==> src/rtl/dot_frame_writer_if.sv <==
// Row-write bus between control logic and dot_frame_writer (valid/ready handshake).
// DOT_FRAME_WRITER_MASK_EN adds a per-column write mask to the bus.
interface dot_frame_writer_if;
    logic       wr_valid;
    logic       wr_ready;
    logic [2:0] wr_row;
    logic [7:0] wr_r;
    logic [7:0] wr_g;
    logic       wr_last;
`ifdef DOT_FRAME_WRITER_MASK_EN
    logic [7:0] wr_mask;

    modport master (
        output wr_valid, wr_row, wr_r, wr_g, wr_last, wr_mask,
        input  wr_ready
    );

    modport slave (
        input  wr_valid, wr_row, wr_r, wr_g, wr_last, wr_mask,
        output wr_ready
    );
`else
    modport master (
        output wr_valid, wr_row, wr_r, wr_g, wr_last,
        input  wr_ready
    );

    modport slave (
        input  wr_valid, wr_row, wr_r, wr_g, wr_last,
        output wr_ready
    );
`endif
endinterface

==> src/rtl/dot_frame_writer.sv <==
// Double-buffered 8x8 bicolour picture writer: rows land in a back buffer, which is copied
// to the displayed front buffer on scan wrap. Optional macro: DOT_FRAME_WRITER_MASK_EN.
module dot_frame_writer #(
    parameter logic [63:0] DEFAULT_R      = 64'h0,
    parameter logic [63:0] DEFAULT_G      = 64'h0,
    parameter bit          SWAP_IMMEDIATE = 1'b0
) (
    input  logic                  clk,
    input  logic                  rst,
    dot_frame_writer_if.slave     wr,
    input  logic                  scan_wrap,
    output logic [63:0]           PICTURE_R,
    output logic [63:0]           PICTURE_G,
    output logic                  frame_done,
    output logic [7:0]            swap_count
);

    typedef enum logic {
        FILL = 1'b0,
        PEND = 1'b1
    } state_t;

    state_t      state;
    logic [63:0] back_r;
    logic [63:0] back_g;
    logic [5:0]  row_base;
    logic [7:0]  mask;
    logic [7:0]  merged_r;
    logic [7:0]  merged_g;
    logic        accept;
    logic        swap_now;

    assign row_base = {wr.wr_row, 3'b000};
    assign accept   = wr.wr_valid && wr.wr_ready;
    assign swap_now = SWAP_IMMEDIATE || scan_wrap;

`ifdef DOT_FRAME_WRITER_MASK_EN
    assign mask = wr.wr_mask;
`else
    assign mask = 8'hFF;
`endif

    // Read-modify-write merge; an all-ones mask degenerates to a plain row replace.
    always_comb begin
        merged_r = (back_r[row_base +: 8] & ~mask) | (wr.wr_r & mask);
        merged_g = (back_g[row_base +: 8] & ~mask) | (wr.wr_g & mask);
    end

    always_ff @(posedge clk or posedge rst) begin
        if (rst) begin
            state       <= FILL;
            wr.wr_ready <= 1'b1;
            back_r      <= DEFAULT_R;
            back_g      <= DEFAULT_G;
            PICTURE_R   <= DEFAULT_R;
            PICTURE_G   <= DEFAULT_G;
            frame_done  <= 1'b0;
            swap_count  <= 8'd0;
        end else begin
            frame_done <= 1'b0;
            case (state)
                FILL: begin
                    if (accept) begin
                        back_r[row_base +: 8] <= merged_r;
                        back_g[row_base +: 8] <= merged_g;
                        if (wr.wr_last) begin
                            state       <= PEND;
                            wr.wr_ready <= 1'b0;
                        end
                    end
                end
                PEND: begin
                    // Copy rather than exchange, so later frames may touch only a few rows.
                    if (swap_now) begin
                        PICTURE_R   <= back_r;
                        PICTURE_G   <= back_g;
                        frame_done  <= 1'b1;
                        swap_count  <= swap_count + 8'd1;
                        state       <= FILL;
                        wr.wr_ready <= 1'b1;
                    end
                end
                default: begin
                    state       <= FILL;
                    wr.wr_ready <= 1'b1;
                end
            endcase
        end
    end

endmodule

==> src/flat_wrapper.sv <==
// flat-port wrapper written by rule: the top's interface ports become plain ports
module dot_frame_writer_flat 
#(
    parameter logic [63:0] DEFAULT_R      = 64'h0,
    parameter logic [63:0] DEFAULT_G      = 64'h0,
    parameter bit          SWAP_IMMEDIATE = 1'b0
)
  (clk, rst, scan_wrap, PICTURE_R, PICTURE_G, frame_done, swap_count, wr_wr_valid, wr_wr_row, wr_wr_r, wr_wr_g, wr_wr_last, wr_wr_ready);
  dot_frame_writer_if wr_i ();
  input  logic clk;
  input  logic rst;
  input  logic scan_wrap;
  output logic [63:0] PICTURE_R;
  output logic [63:0] PICTURE_G;
  output logic frame_done;
  output logic [7:0] swap_count;
  input wire logic [$bits(wr_i.wr_valid)-1:0] wr_wr_valid;
  input wire logic [$bits(wr_i.wr_row)-1:0] wr_wr_row;
  input wire logic [$bits(wr_i.wr_r)-1:0] wr_wr_r;
  input wire logic [$bits(wr_i.wr_g)-1:0] wr_wr_g;
  input wire logic [$bits(wr_i.wr_last)-1:0] wr_wr_last;
  output wire logic [$bits(wr_i.wr_ready)-1:0] wr_wr_ready;
  assign wr_i.wr_valid = wr_wr_valid;
  assign wr_i.wr_row = wr_wr_row;
  assign wr_i.wr_r = wr_wr_r;
  assign wr_i.wr_g = wr_wr_g;
  assign wr_i.wr_last = wr_wr_last;
  assign wr_wr_ready = wr_i.wr_ready;
  dot_frame_writer #(.DEFAULT_R(DEFAULT_R), .DEFAULT_G(DEFAULT_G), .SWAP_IMMEDIATE(SWAP_IMMEDIATE)) u_core (.clk(clk), .rst(rst), .wr(wr_i), .scan_wrap(scan_wrap), .PICTURE_R(PICTURE_R), .PICTURE_G(PICTURE_G), .frame_done(frame_done), .swap_count(swap_count));
endmodule
==> config.mk <==
export PLATFORM = ihp-sg13g2
export DESIGN_NAME = dot_frame_writer_flat
export DESIGN_NICKNAME = d
export VERILOG_FILES = /design/src/rtl/dot_frame_writer_if.sv /design/src/rtl/dot_frame_writer.sv /design/src/flat_wrapper.sv
export SDC_FILE = /design/constraint.sdc
export NUM_CORES = 1
export LEC_CHECK = 0
export BUFFER_PORTS_ARGS = -buffer_cell sg13g2_buf_2
export CORE_ASPECT_RATIO = 2
export CORE_MARGIN = 25
export CORE_UTILIZATION = 45
export CTS_CLUSTER_SIZE = 7
export DETAILED_ROUTE_END_ITERATION = 16
export GPL_TIMING_DRIVEN = 0
export PLACE_DENSITY = 0.68
export SYNTH_ARGS = -nofsm -noshare
export SYNTH_HDL_FRONTEND = slang
export SYNTH_SLANG_ARGS = --single-unit
==> constraint.sdc <==
create_clock -name clk -period 7 [get_ports clk]
set_clock_uncertainty 0.1 [all_clocks]
set_input_delay 1.05 -clock clk [delete_from_list [all_inputs] [get_ports clk]]
set_output_delay 1.05 -clock clk [all_outputs]
set_load 0.005 [all_outputs]
==> ihp-sg13g2_excerpts/config.mk <==
# From ihp-sg13g2/config.mk (excerpt)
# The design's config.mk overrides what is set with ?=.
export DONT_USE_CELLS += \
sg13g2_lgcp_1 \
sg13g2_sighold \
sg13g2_slgcp_1 \
sg13g2_dfrbp_2
export MIN_ROUTING_LAYER    ?= Metal2
export MAX_ROUTING_LAYER    ?= Metal5
==> ihp-sg13g2_excerpts/tech.lef <==
# From ihp-sg13g2/lef/sg13g2_tech.lef (excerpt)
LAYER Metal1
  TYPE ROUTING ;
  DIRECTION HORIZONTAL ;
  PITCH 0.42 ;
  WIDTH 0.16 ;
END Metal1
LAYER Metal2
  TYPE ROUTING ;
  DIRECTION VERTICAL ;
  PITCH 0.48 ;
  WIDTH 0.20 ;
END Metal2
LAYER Metal3
  TYPE ROUTING ;
  DIRECTION HORIZONTAL ;
  PITCH 0.42 ;
  WIDTH 0.20 ;
END Metal3
LAYER Metal4
  TYPE ROUTING ;
  DIRECTION VERTICAL ;
  PITCH 0.48 ;
  WIDTH 0.20 ;
END Metal4
LAYER Metal5
  TYPE ROUTING ;
  DIRECTION HORIZONTAL ;
  PITCH 0.42 ;
  WIDTH 0.20 ;
END Metal5
# From ihp-sg13g2/lef/sg13g2_stdcell.lef (excerpt)
SITE CoreSite
  CLASS CORE ;
  SIZE 0.48 BY 3.78 ;
END CoreSite
==> ihp-sg13g2_excerpts/setRC.tcl <==
# From ihp-sg13g2/setRC.tcl (excerpt)
# kohm/um and pF/um, for estimates until the routed wires are extracted.
set_layer_rc -layer Metal2 -resistance 2.53519E-03 -capacitance 1.69121E-04
set_layer_rc -layer Metal3 -resistance 1.54329E-03 -capacitance 1.82832E-04
set_layer_rc -layer Metal4 -resistance 6.31424E-04 -capacitance 1.66454E-04
set_layer_rc -layer Metal5 -resistance 6.84051E-04 -capacitance 8.57431E-05
set_wire_rc -signal -resistance 2.07259E-03 -capacitance 1.73072E-04
set_wire_rc -clock -resistance 2.48603E-03 -capacitance 1.44812E-04
==> ihp-sg13g2_excerpts/cells.lib <==
/* Parts of the Liberty data used for synthesis and timing (excerpt, values as in the source).
   Cells: for some kinds of gate, the type with the most total area after synthesis of the first
   run. Some cells of the worst setup path after synthesis of the first run are included. Delay
   tables are given for some arcs of that path, cut to the rows and columns near its slews and
   loads. Where several tables fit an arc's edges, the slowest sets its delay; tables that set no
   delay on this path are left out. Everything else is left out. */
/* ihp-sg13g2/lib/sg13g2_stdcell_typ_1p20V_25C.lib */
library (sg13g2_stdcell_typ_1p20V_25C) {
  delay_model : table_lookup;
  capacitive_load_unit (1,pf);
  leakage_power_unit : "1pW";
  time_unit : "1ns";
  voltage_unit : "1V";
  nom_temperature : 25;
  nom_voltage : 1.2;
  operating_conditions (sg13g2_stdcell_typ_1p20V_25C) {
    process : 1;
    temperature : 25;
    voltage : 1.2;
  }
  lu_table_template (TIMING_DELAY_7x7ds1) {
    variable_1 : input_net_transition;
    variable_2 : total_output_net_capacitance;
  }
  cell (sg13g2_and4_1) {
    area : 14.5152;
    pin (X) {
      direction : "output";
      function : "(A*B*C*D)";
      max_capacitance : 0.3;
      timing () {
        related_pin : "D";
        timing_sense : positive_unate;
        timing_type : combinational;
        cell_rise (TIMING_DELAY_7x7ds1) {
          index_1 ("0.0186, 0.0966");
          index_2 ("0.001, 0.0234, 0.039");
          values ( \
            "0.139669, 0.222515, 0.268042", \
            "0.167619, 0.250848, 0.296248" \
          );
        }
      }
    }
    pin (A) {
      direction : "input";
      capacitance : 0.00236977;
    }
    pin (B) {
      direction : "input";
      capacitance : 0.00249579;
    }
    pin (C) {
      direction : "input";
      capacitance : 0.00249119;
    }
    pin (D) {
      direction : "input";
      capacitance : 0.00249915;
    }
  }
  cell (sg13g2_buf_8) {
    area : 23.5872;
    cell_leakage_power : 692.69;
    pin (X) {
      direction : "output";
      function : "A";
      max_capacitance : 2.4;
      timing () {
        related_pin : "A";
        timing_sense : positive_unate;
        timing_type : combinational;
        cell_rise (TIMING_DELAY_7x7ds1) {
          index_1 ("0.0186, 0.0966");
          index_2 ("0.001, 0.1872");
          values ( \
            "0.0558704, 0.128711", \
            "0.0936785, 0.167695" \
          );
        }
      }
    }
    pin (A) {
      direction : "input";
      capacitance : 0.00856578;
    }
  }
  cell (sg13g2_dfrbpq_1) {
    area : 48.9888;
    cell_leakage_power : 510.516;
    pin (Q) {
      direction : "output";
      function : "IQ";
      max_capacitance : 0.3;
    }
    pin (CLK) {
      direction : "input";
      capacitance : 0.00276968;
    }
    pin (D) {
      direction : "input";
      capacitance : 0.00141962;
    }
    pin (RESET_B) {
      direction : "input";
      capacitance : 0.00508666;
    }
    ff (IQ,IQN) {
      clear : "RESET_B'";
      clocked_on : "CLK";
      next_state : "D";
    }
  }
  cell (sg13g2_mux2_1) {
    area : 18.144;
    cell_leakage_power : 246.339;
    pin (X) {
      direction : "output";
      function : "(!S*A0)+(S*A1)";
      max_capacitance : 0.3;
      timing () {
        related_pin : "S";
        timing_sense : negative_unate;
        timing_type : combinational;
        when : "(A0 * !A1)";
        cell_fall (TIMING_DELAY_7x7ds1) {
          index_1 ("0.0186, 0.0966");
          index_2 ("0.001, 0.0234, 0.039");
          values ( \
            "0.138607, 0.204684, 0.240811", \
            "0.171992, 0.237997, 0.274246" \
          );
        }
      }
    }
    pin (A0) {
      direction : "input";
      capacitance : 0.00278055;
    }
    pin (A1) {
      direction : "input";
      capacitance : 0.00288461;
    }
    pin (S) {
      direction : "input";
      capacitance : 0.00505031;
    }
  }
  cell (sg13g2_nor2b_2) {
    area : 12.7008;
    pin (Y) {
      direction : "output";
      function : "!(A+!B_N)";
      max_capacitance : 0.6;
      timing () {
        related_pin : "B_N";
        timing_sense : positive_unate;
        timing_type : combinational;
        cell_rise (TIMING_DELAY_7x7ds1) {
          index_1 ("0.0186, 0.0966, 0.174");
          index_2 ("0.001, 0.0468");
          values ( \
            "0.0785573, 0.213982", \
            "0.116584, 0.252127", \
            "0.14183, 0.278166" \
          );
        }
      }
    }
    pin (A) {
      direction : "input";
      capacitance : 0.00567165;
    }
    pin (B_N) {
      direction : "input";
      capacitance : 0.00268047;
    }
  }
  cell (sg13g2_nor4_2) {
    area : 21.7728;
    cell_leakage_power : 199.535;
    pin (Y) {
      direction : "output";
      function : "!(A+B+C+D)";
      max_capacitance : 0.6;
    }
    pin (A) {
      direction : "input";
      capacitance : 0.00575888;
    }
    pin (B) {
      direction : "input";
      capacitance : 0.00571716;
    }
    pin (C) {
      direction : "input";
      capacitance : 0.00567206;
    }
    pin (D) {
      direction : "input";
      capacitance : 0.00553397;
    }
  }
  cell (sg13g2_xnor2_1) {
    area : 14.5152;
    cell_leakage_power : 194.767;
    pin (Y) {
      direction : "output";
      function : "!(A^B)";
      max_capacitance : 0.3;
    }
    pin (A) {
      direction : "input";
      capacitance : 0.00562179;
    }
    pin (B) {
      direction : "input";
      capacitance : 0.00508831;
    }
  }
}
## Use of the excerpt's cells after synthesis of the first run

Instances and area:

| library cell | number | area of all instances (um^2) |
|---|---|---|
| dfrbpq_1 | 267 | 13080.0 |
| mux2_1 | 256 | 4644.9 |
| buf_8 | 9 | 212.3 |
| nor4_2 | 4 | 87.1 |
| xnor2_1 | 5 | 72.6 |
| and4_1 | 1 | 14.5 |
| nor2b_2 | 1 | 12.7 |
| types not in the excerpt (17) | 71 | 796.5 |
| all cells | 614 | 18920.6 |

## Slew, load and delay along the worst setup path after synthesis of the first run

Ideal clock, no wire load.

- Kind: in2reg
- Arrival at the input port: 1.0500 ns

Arcs:

| library cell | timing arc | edges | slew at the input (ns) | load (pF) | arc delay (ns) | output arrival (ns) |
|---|---|---|---|---|---|---|
| nor2b_2 | B_N to Y | rise to rise | 0.0000 | 0.0119 | 0.1018 | 1.1518 |
| and4_1 | D to X | rise to rise | 0.0672 | 0.0087 | 0.1857 | 1.3374 |
| buf_8 | A to X | rise to rise | 0.0608 | 0.0393 | 0.0914 | 1.4288 |
| buf_8 | A to X | rise to rise | 0.0346 | 0.0510 | 0.0832 | 1.5121 |
| mux2_1 | S to X | rise to fall | 0.0391 | 0.0014 | 0.1487 | 1.6608 |

- Arrival time: 1.6608 ns
- Required time: 6.7779 ns
- Path slack: 5.1171 ns

==> results of run 1 <==
-- cells in the final DEF, fill, tap and decap left out, types with 2 or more instances in the layout --
cell type,count
sg13g2_nand2_1,4
sg13g2_nor4_2,4
sg13g2_xor2_1,3
sg13g2_nand3_1,3
sg13g2_buf_16,54
sg13g2_dfrbpq_1,267
sg13g2_buf_4,9
sg13g2_o21ai_1,2
sg13g2_xnor2_1,5
sg13g2_nand4_1,4
sg13g2_buf_8,9
sg13g2_buf_2,153
sg13g2_buf_1,85
sg13g2_mux2_1,256
sg13g2_nor3_1,3
sg13g2_inv_1,8
sg13g2_nor2_1,2
-- final timing paths --
kind / start / to / slack [ns] / cells past startpoint
hold / removal: u_core.swap_count[2]$_DFFE_PP0P_ / u_core.swap_count[2]$_DFFE_PP0P_ / 0.19 / 1
setup reg to reg: u_core.state$_DFF_PP0_ / u_core.PICTURE_G[46]$_DFFE_PP0P_ / 5.26 / 7
max in group asynchronous: rst / u_core.PICTURE_G[39]$_DFFE_PP0P_ / 4.80 / 6
min in group asynchronous: rst / u_core.back_r[61]$_DFFE_PP0P_ / 1.33 / 4
hold reg to reg: u_core.swap_count[2]$_DFFE_PP0P_ / u_core.swap_count[2]$_DFFE_PP0P_ / 0.19 / 1
setup / recovery: scan_wrap / u_core.PICTURE_G[46]$_DFFE_PP0P_ / 4.67 / 8
-- layer usage --
layer	GRT usage [%]	part of all wire [%]
Metal2	19.5	58
Metal4	0	0.55
Metal3	10.8	42
Metal5	0	0
-- critical path, cell delays in order --
cell and delay [ns]:
sg13g2_buf_2 0.08, sg13g2_nand2_1 0.06, sg13g2_buf_4 0.10, sg13g2_buf_1 0.23
sg13g2_inv_2 0.24, sg13g2_buf_4 0.17, sg13g2_buf_1 0.22, sg13g2_mux2_1 0.22
-- state kept, by name, indices dropped and copies added (netlist names) --
name                count
u_core.swap_count       8
u_core.PICTURE_G       64
u_core.back_g          64
u_core.wr.wr_ready      1
u_core.frame_done       1
u_core.back_r          64
u_core.PICTURE_R       64
u_core.state            1
-- power by group through the flow --
stage	clock (µW)	combinational, µW	sequential [µW]
after floorplan	0	99.4	2380
after global placement	0	193	2400
after detailed placement	0	205	2370
after CTS	1510	206	2360
after global routing	1570	221	2370
final	1500	200	2350
-- cell families after synthesis --
group           synth area share (%)
buf+inv                         4.05
simple gates                    1.52
compound gates                 0.144
xor+xnor                       0.614
mux                             24.5
flops                           69.1
-- metrics by stage --
| stage | TNS [ns] | power (µW) | std cells |
|---|---|---|---|
| after global routing | 0 | 4150 | 878 |
| after detailed placement | 0 | 2570 | 827 |
| after global placement | -21.33 | 2590 | 759 |
| after CTS | 0 | 4070 | 878 |
| after floorplan | 0 | 2480 | 614 |
| final | 0 | 4050 | 878 |
-- area by class of cell --
| type | count | area, µm² |
|---|---|---|
| inverter | 8 | 45.4 |
| clock inverter | 1 | 5.44 |
| fill | 1968 | 18500 |
| timing repair buffer | 213 | 1810 |
| multi-input combinational | 292 | 5070 |
| clock buffer | 50 | 2270 |
| buffer | 47 | 720 |
| sequential | 267 | 13100 |
==> implementation parameters, run 1 <==
Parameter                              Value

Status
  Run status    finished clean

Clocking
  Insertion delay to the later sink of the worst-skew pair    0.26 ns
  Post-CTS setup buffers    0
  Sink count of the clock tree    267
  CTS max path bufs    3
  Count of hold-fix buffers inserted at cts    0
  Cell chosen for the clock root    sg13g2_buf_16
  TritonCTS clock tree    done
  CTS buffer count    48
  Clock slew at the register clock pins of the worst setup and hold paths    0.02 ns
  Post-CTS Resized    0
  H-tree depth    3

Synth
  Largest area contributor in the synthesized netlist    sg13g2_dfrbpq_1
  Most used standard cells in the synthesized netlist    sg13g2_dfrbpq_1, sg13g2_mux2_1, sg13g2_buf_1
  Top cells by area in the synthesized netlist    sg13g2_dfrbpq_1, sg13g2_mux2_1, sg13g2_buf_8, sg13g2_buf_16, sg13g2_buf_4
  Syn Nets    638
  Leading cell type by number of instances after synthesis    sg13g2_dfrbpq_1
  Synthesized area per cell    between 30 and 40 µm²
  Post-synth design cell area    18900 µm²
  Main flop type after synthesis    sg13g2_dfrbpq_1
  Distinct cell type count after synthesis    24
  Proportion of netlist area held by the largest area contributor    69.1%
  Synthesis Warnings    1
  Flip-flop and latch count after synthesis    267
  Number of cells produced by synthesis    approximately 610
  Portion of the post-synthesis area used by sequential elements    69.1%

Floorplan
  I/O pin count    162
  Core region area    41500 µm²
  Effective utilization at floorplan    45.6%
  Placement row count    76
  Total die area    around 66000 µm²
  Height of the die    340 µm
  Number of well taps    0
  Die Span X    a little under 200 µm

STA
  Total setup violations reported at the end of the flow    0
  F_max    0.429 GHz
  Tmin final    roughly 2.3 ns
  Max-fanout violation count    0
  Final hold violations    0
  Count of final max-slew check failures    0
  Final cycle utilization of the critical path    33.3%
  Fin Hold WS    0.192 ns
  Pin slew with the least headroom to its limit    roughly 0.34 ns
  Setup repair after global routing missed its margin    no
  Worst relative slew slack    86.5%
  Worst setup margin    between 4 and 5 ns

Route
  Metal3 Routed Length    roughly 15000 µm
  Drt wl/cell    between 40 and 50 µm
  Via count normalized by instance count    6.49
  Detailed-routed wire length on Metal4    200 µm
  Antenna Violating Nets Remaining    0
  First-pass detailed-route iteration total    4
  Via Count    between 5000 and 6000
  DRC marker count from the first detailed-route iteration    246
  Wire length on Metal2    21200 µm
  Residual DRC count    0
  DRT Wirelength    36500 µm

Finish
  Number of diodes    0
  Finished layout cell area    approximately 23000 µm²
  Net count of the finished layout    901
  Fraction of the core area covered by cells at the end of the flow    55.4%
  Fraction of final layout cells sized beyond drive strength 1    26.5%
  P&R area growth vs syn    21.6%

Critical path
  Path type of the worst setup path    primary input to register
  Kind of end point of the critical path    register
  Maximum fanout along the worst path    8
  Required time of the critical path    between 7 and 8 ns
  CP Data Arrival Time    2.37 ns
  Crit start category    primary input

Job
  Count of maximum capacitance violations    0

Global routing
  Maximum number of pins on one net before global-route repair    9
  GRT Total Usage    7.34%
  Wire length of the first global-routing pass    approximately 54000 µm
  Number of global-route vias before repair    6446
  Number of antenna violations at the first check in global routing    0
  Overflow left after global routing    0

Worst hold path
  Path category of the worst min-delay check    register to register

Power
  Static Leak    ~1.4 µW
  Logic gate share of total power    about 5%
  Cell area power density    176 nW/µm²
  Max rail drop VDD    2.16 mV
  Reported net switching power    ~600 µW
  Switching Share    14.9%
  Power share of the sequential group    58.1%
  Clk network pwr share    37.0%
  Cell internal power dissipation    ~3400 µW

Place
  Setup slack after placement    4.34 ns
  Instance area at placement    20700 µm²
  DPL Wire Length    28500 µm
  Placer's final routability congestion estimate    0.507
  Input/output buffers    145
Power figures use the tool's default switching activity.
==> run 2, diff against run 1 <==
Settings changed: ABC_AREA set to 1.
Clock period 7 ns to 2.2 ns, I/O delays scaled along.
==> implementation parameters, run 2 <==
Parameter                              Value

Critical path
  Reg2Reg Depth    7 (unchanged)
  Crit-path cells    nand2_1 -> buf_1 -> buf_2 -> buf_1 -> buf_1 -> buf_1 -> mux2_1
  Setup slack of the worst register-to-register path    0.50 ns (-4.76 ns)
  CP Data Arrival Time    1.74 ns (-0.63 ns)
  R2R Path Start    u_core.state$_DFF_PP0_
  Reg-to-reg endpoint    u_core.PICTURE_R[34]$_DFFE_PP0P_
  Path type of the worst setup path    register to register
  Slowest stage delay, CP    0.29 ns (+0.05 ns)
  Slowest stage cell on the critical path    sg13g2_buf_1
  Maximum fanout along the worst path    8 (unchanged)
  Cell with the most instances on the worst path    sg13g2_buf_1
  Required time of the critical path    2.24 ns (-4.80 ns)
  CP Launch Point    u_core.state$_DFF_PP0_
  Crit start category    register
  Kind of end point of the critical path    register

Global routing
  Maximum number of pins on one net before global-route repair    9 (unchanged)
  GRT Total Usage    8.33% (+1.0 points)
  Number of antenna violations at the first check in global routing    0 (unchanged)
  Overflow left after global routing    0 (unchanged)
  Number of global-route vias before repair    7806 (+21%)
  Wire length of the first global-routing pass    61400 µm (+14%)

Place
  Setup slack after placement    0.280 ns (-4.06 ns)
  Input/output buffers    161 (+11%)
  Instance area at placement    21000 µm² (+1.3%)
  Placer's final routability congestion estimate    0.502 (-1.0%)
  DPL Wire Length    33000 µm (+16%)

Finish
  Sequential cell area    13100 µm² (unchanged)
  Number of diodes    0 (unchanged)
  Most common library cell in the layout ignoring fill and taps    sg13g2_dfrbpq_1
  Finished layout cell area    23300 µm² (+1.1%)
  Multi-input gate area in the final layout    4760 µm² (-6.1%)
  Net count of the finished layout    1221 (+36%)
  Fraction of final layout cells sized beyond drive strength 1    20.3% (-6.3 points)
  Highest-count cells in the layout ignoring fill and taps    sg13g2_dfrbpq_1, sg13g2_o21ai_1, sg13g2_nand2_1, sg13g2_buf_2, sg13g2_buf_1
  P&R area growth vs syn    23.5%
  Layout fillers    2129 (+8.2%)

Synth
  Distinct cell type count after synthesis    22 (-8.3%)
  Leading cell type by number of instances after synthesis    sg13g2_dfrbpq_1
  Post-synth design cell area    18800 µm² (-0.44%)
  Top cells by area in the synthesized netlist    sg13g2_dfrbpq_1, sg13g2_o21ai_1, sg13g2_nand2_1, sg13g2_mux2_1, sg13g2_inv_1
  Synthesized area per cell    21.1 µm² (-31%)
  Largest area contributor in the synthesized netlist    sg13g2_dfrbpq_1
  Flip-flop and latch count after synthesis    267 (unchanged)
  Proportion of netlist area held by the largest area contributor    69.4% (+0.31 points)
  Most used standard cells in the synthesized netlist    sg13g2_dfrbpq_1, sg13g2_o21ai_1, sg13g2_nand2_1
  Synthesis Warnings    1 (unchanged)
  Number of cells produced by synthesis    891 (+45%)
  Syn Nets    915 (+43%)
  Main flop type after synthesis    sg13g2_dfrbpq_1
  Portion of the post-synthesis area used by sequential elements    69.4% (+0.31 points)

Clocking
  Count of hold-fix buffers inserted at cts    0 (unchanged)
  Clock slew at the register clock pins of the worst setup and hold paths    0.02 ns (about the same)
  CTS max path bufs    3 (unchanged)
  Insertion delay to the later sink of the worst-skew pair    0.26 ns (about the same)
  Post-CTS Resized    0 (unchanged)
  Post-CTS setup buffers    0 (unchanged)
  H-tree depth    3 (unchanged)
  TritonCTS clock tree    done
  CTS buffer count    48 (unchanged)
  Cell chosen for the clock root    sg13g2_buf_16
  Sink count of the clock tree    267 (unchanged)

Route
  DRC marker count from the first detailed-route iteration    429 (+74%)
  DRT Wirelength    41900 µm (+15%)
  Via Count    7368 (+29%)
  Antenna Violating Nets Remaining    0 (unchanged)
  Via count normalized by instance count    6.15 (-5.3%)
  Drt wl/cell    35.0 µm (-16%)
  First-pass detailed-route iteration total    4 (unchanged)
  Residual DRC count    0 (unchanged)

Floorplan
  Effective utilization at floorplan    45.5% (-0.050 points)
  I/O pin count    162 (unchanged)
  Die Span X    195 µm (-0.16%)
  Height of the die    339 µm (-0.19%)
  Core region area    41400 µm² (-0.33%)
  Total die area    66100 µm² (-0.35%)
  Number of well taps    0 (unchanged)
  Placement row count    76 (unchanged)

Worst hold path
  Worst Hold Launch    scan_wrap
  Hold path endpoint    u_core.state$_DFF_PP0_
  Cell count of the worst hold path    2 (+1)
  Path category of the worst min-delay check    primary input to register

Power
  Max rail drop VDD    10.6 mV (+390%)
  Overall Power    17900 µW (+340%)
  Logic gate share of total power    16.0% (+11 points)
  Power share of the sequential group    57.2% (-0.9 points)
  Static Leak    1.31 µW (-4.4%)
  Switching Share    19.9% (+5.0 points)
  Reported net switching power    3560 µW (+490%)
  Cell area power density    768 nW/µm² (+340%)
  Clk network pwr share    26.8% (-10 points)
  Cell internal power dissipation    14300 µW (+320%)

STA
  Worst relative slew slack    86.0% (-0.47 points)
  Setup repair after global routing missed its margin    no
  Worst setup margin    0.501 ns (-4.17 ns)
  F_max    0.588 GHz
  Max-fanout violation count    0 (unchanged)
  Fin Hold WS    0.120 ns (-0.0724 ns)
  Tmin final    around 1.7 ns
  Setup TNS    0 ns (unchanged)
  Count of final max-slew check failures    0 (unchanged)
  Total setup violations reported at the end of the flow    0 (unchanged)
  Final cycle utilization of the critical path    between 70% and 80%
  Pin slew with the least headroom to its limit    0.350 ns (+0.0118 ns)
  Final hold violations    0 (unchanged)

Status
  Run status    finished clean

Job
  Count of maximum capacitance violations    0 (unchanged)
[run 2: critical path: cells and delay by family, from the launching register on]
kind	cells	cell delay, ns
buffers and inverters	5	1.01
AND/OR/NAND/NOR	1	0.04
multiplexers	1	0.23
flip-flops	1	0.20
[run 2: layout make-up]
type / count / area share (%)
Buffer: 46 / 2.08
Clock buffer: 50 / 9.75
Clock inverter: 1 / 0.0234
Inverter: 91 / 2.21
Multi-Input combinational cell: 487 / 20.5
Sequential cell: 267 / 56.2
Timing Repair Buffer: 256 / 9.24
[run 2: metrics by stage]
stage / instances / util (%)
finish: 1198 / 56.2
global placement: 1052 / 49.1
CTS: 1198 / 56.2
floorplan: 891 / -
global route: 1198 / 56.2
detailed placement: 1147 / 50.7
[run 2: metal layers]
layer | GRT usage (%) | routed length [µm] | up-vias
Metal4 | 0.454 | 1370 | 2
Metal5 | 0 | 3 | -
Metal2 | 22.7 | 23900 | 3500
Metal3 | 11.4 | 16700 | 101
Metal1 | - | - | 3765
[run 2: worst max path at each step]
stage / cells after the start / slack, ns / to
after floorplan: 1 / 0.39 / u_core.PICTURE_G[0]$_DFFE_PP0P_
after global placement: 2 / -0.21 / u_core.PICTURE_R[5]$_DFFE_PP0P_
after detailed placement: 8 / 0.28 / u_core.PICTURE_R[34]$_DFFE_PP0P_
after CTS: 7 / 0.47 / u_core.PICTURE_R[34]$_DFFE_PP0P_
after global routing: 7 / 0.38 / u_core.PICTURE_R[34]$_DFFE_PP0P_
final: 7 / 0.50 / u_core.PICTURE_R[34]$_DFFE_PP0P_
[run 2: kinds of logic (layout without fill, tap and decap cells)]
group           count (synthesis)  in the layout  synth area share [%]
compound gates                195            195                  9.39
xor+xnor                        6              6                 0.462
buf+inv                       137            444                  5.27
flops                         267            267                  69.4
mux                            66             66                  6.36
simple gates                  220            220                  9.08
[run 2: power by group through the flow]
stage                     clock, µW  sequential [µW]  combinational [µW]
after floorplan                   0            10200                1400
after global placement            0            10300                2770
after detailed placement          0            10300                2900
after CTS                      4820            10300                2930
after global routing           4990            10400                3210
final                          4790            10200                2860
==> run 3, diff against run 2 <==
Clock period 2.2 ns to 1.6 ns, I/O delays scaled along.
==> implementation parameters, run 3 (synthesis gave the netlist of run 2 again) <==
Parameter                              Value

Status
  Run status    finished clean

Worst hold path
  Cell count of the worst hold path    3 (+1)
  Path category of the worst min-delay check    primary input to register
  Hold path endpoint    u_core.state$_DFF_PP0_
  Worst Hold Launch    wr_wr_last

Route
  Wire length on Metal2    23700 µm (-0.85%)
  Detailed-routed wire length on Metal4    1120 µm (-18%)
  Drt wl/cell    34.7 µm (-0.88%)
  Uppermost layer routed    Metal5
  DRT Wirelength    41600 µm (-0.88%)
  First-pass detailed-route iteration total    5 (+1)
  Metal3 Routed Length    16800 µm (+0.45%)
  Residual DRC count    0 (unchanged)
  Via count normalized by instance count    6.12 (-0.52%)
  Antenna Violating Nets Remaining    0 (unchanged)
  Via Count    7330 (-0.52%)
  DRC marker count from the first detailed-route iteration    382 (-11%)

Critical path
  Reg-to-reg endpoint    u_core.PICTURE_G[55]$_DFFE_PP0P_
  Maximum fanout along the worst path    8 (unchanged)
  Reg2Reg Depth    8 (+1)
  Setup slack of the worst register-to-register path    0.14 ns (-0.36 ns)
  CP Data Arrival Time    1.48 ns (-0.26 ns)
  Required time of the critical path    1.62 ns (-0.62 ns)
  Kind of end point of the critical path    register
  Path type of the worst setup path    register to register
  Crit start category    register
  R2R Path Start    u_core.state$_DFF_PP0_

Floorplan
  Number of well taps    0 (unchanged)
  Core region area    41400 µm² (unchanged)
  Die Span X    195 µm (unchanged)
  Placement row count    76 (unchanged)
  Height of the die    339 µm (unchanged)
  Total die area    66100 µm² (unchanged)
  I/O pin count    162 (unchanged)
  Effective utilization at floorplan    45.5% (unchanged)

STA
  Total setup violations reported at the end of the flow    0 (unchanged)
  F_max    0.684 GHz (+16%)
  Setup TNS    0 ns (unchanged)
  Setup repair after global routing missed its margin    no
  Count of final max-slew check failures    0 (unchanged)
  Worst relative slew slack    86.6% (+0.53 points)
  Pin slew with the least headroom to its limit    0.337 ns (-0.0132 ns)
  Tmin final    1.46 ns (-0.238 ns)
  Worst setup margin    0.138 ns (-0.362 ns)
  Final hold violations    0 (unchanged)
  Max-fanout violation count    0 (unchanged)
  Final cycle utilization of the critical path    91.4% (+14 points)

Finish
  Number of diodes    0 (unchanged)
  Net count of the finished layout    1221 (unchanged)
  P&R area growth vs syn    23.7%
  Fraction of final layout cells sized beyond drive strength 1    20.7% (+0.42 points)
  Layout fillers    2134 (+0.23%)
  Multi-input gate area in the final layout    4760 µm² (unchanged)
  Sequential cell area    13100 µm² (unchanged)
  Most common library cell in the layout ignoring fill and taps    sg13g2_dfrbpq_1
  Highest-count cells in the layout ignoring fill and taps    sg13g2_dfrbpq_1, sg13g2_o21ai_1, sg13g2_buf_2, sg13g2_nand2_1, sg13g2_buf_1

Place
  Placer's final routability congestion estimate    0.498 (-0.74%)
  Setup slack after placement    -0.185 ns (-0.465 ns)
  DPL Wire Length    32500 µm (-1.5%)
  Input/output buffers    161 (unchanged)

Job
  Count of maximum capacitance violations    0 (unchanged)

Power
  Max rail drop VDD    12.4 mV (+17%)
  Static Leak    1.31 µW (-0.10%)
  Overall Power    24600 µW (+38%)
  Cell area power density    1050 nW/µm² (+37%)

Clocking
  Insertion delay to the later sink of the worst-skew pair    0.26 ns (about the same)
  CTS max path bufs    3 (unchanged)
  Clock slew at the register clock pins of the worst setup and hold paths    0.02 ns (about the same)
  TritonCTS clock tree    done
  H-tree depth    3 (unchanged)
  CTS buffer count    48 (unchanged)
  Sink count of the clock tree    267 (unchanged)
  Cell chosen for the clock root    sg13g2_buf_16

Global routing
  Number of antenna violations at the first check in global routing    0 (unchanged)
  Wire length of the first global-routing pass    60900 µm (-0.82%)
  Maximum number of pins on one net before global-route repair    9 (unchanged)
  Overflow left after global routing    0 (unchanged)
  Number of global-route vias before repair    7703 (-1.3%)
  GRT Total Usage    8.27% (-0.065 points)
==> run 3: cell types whose count changed in the layout (fill, tap and decap cells not counted), sizes merged <==
cell	change
buf	-1
dlygate4sd3	+1
==> run 3: timing repair <==
action	CTS	global route
endpoints found under the setup margin	19	2
hold buffers	1	0
cloned	0	0
pin swaps	1	0
endpoints found under the hold margin	1	0
gates resized for setup	3	1
setup buffers	2	0
==> run 3: worst max path at each step <==
| stage | from | end | cells after the start |
|---|---|---|---|
| after floorplan | rst | u_core.PICTURE_G[0]$_DFFE_PP0P_ | 1 |
| after global placement | rst | u_core.PICTURE_R[5]$_DFFE_PP0P_ | 2 |
| after detailed placement | scan_wrap | u_core.PICTURE_G[36]$_DFFE_PP0P_ | 8 |
| after CTS | u_core.state$_DFF_PP0_ | u_core.PICTURE_G[35]$_DFFE_PP0P_ | 7 |
| after global routing | u_core.state$_DFF_PP0_ | u_core.PICTURE_R[17]$_DFFE_PP0P_ | 8 |
| final | u_core.state$_DFF_PP0_ | u_core.PICTURE_G[55]$_DFFE_PP0P_ | 8 |
==> run 3: power breakdown <==
part           internal [µW]  switching, µW
Clock                   4540           2050
Sequential             13200            868
Combinational           1960           1960
Total                  19700           4880
==> run 3: layer usage <==
layer   vias to the layer above  track usage (%)
Metal3                      139             11.6
Metal5                        -                0
Metal2                     3423             22.4
Metal4                        2            0.244
Metal1                     3766                -
==> run 3: cell type report <==
type	instances	share of cell area, %
flip-flops and latches	267	56.1
multi-input cells	487	20.4
clock inverters	1	0.0234
inverters	91	2.23
plain buffers	46	2.08
clock buffers	50	9.73
repair buffers	256	9.37
==> run 3: stage by stage <==
| stage | instance area (µm²) | hold slack, ns | cells | util [%] |
|---|---|---|---|---|
| 2_1_floorplan | 18800 | 0.167 | 891 | - |
| 3_3_place_gp | 20300 | 0.177 | 1052 | 49.1 |
| 3_5_place_dp | 21000 | 0.180 | 1144 | 50.7 |
| 4_1_cts | 23300 | 0.0345 | 1198 | 56.3 |
| 5_1_grt | 23300 | 0.0375 | 1198 | 56.3 |
| 6_report | 23300 | 0.0639 | 1198 | 56.3 |
==> run 3: worst max-delay path, stage by stage, from the launching register on <==
cell and delay [ns]:
sg13g2_dfrbpq_1 0.20, sg13g2_nand2_1 0.05, sg13g2_buf_1 0.11, sg13g2_buf_1 0.13, sg13g2_buf_1 0.24, sg13g2_buf_1 0.15
sg13g2_buf_1 0.20, sg13g2_nand2_1 0.08, sg13g2_o21ai_1 0.06
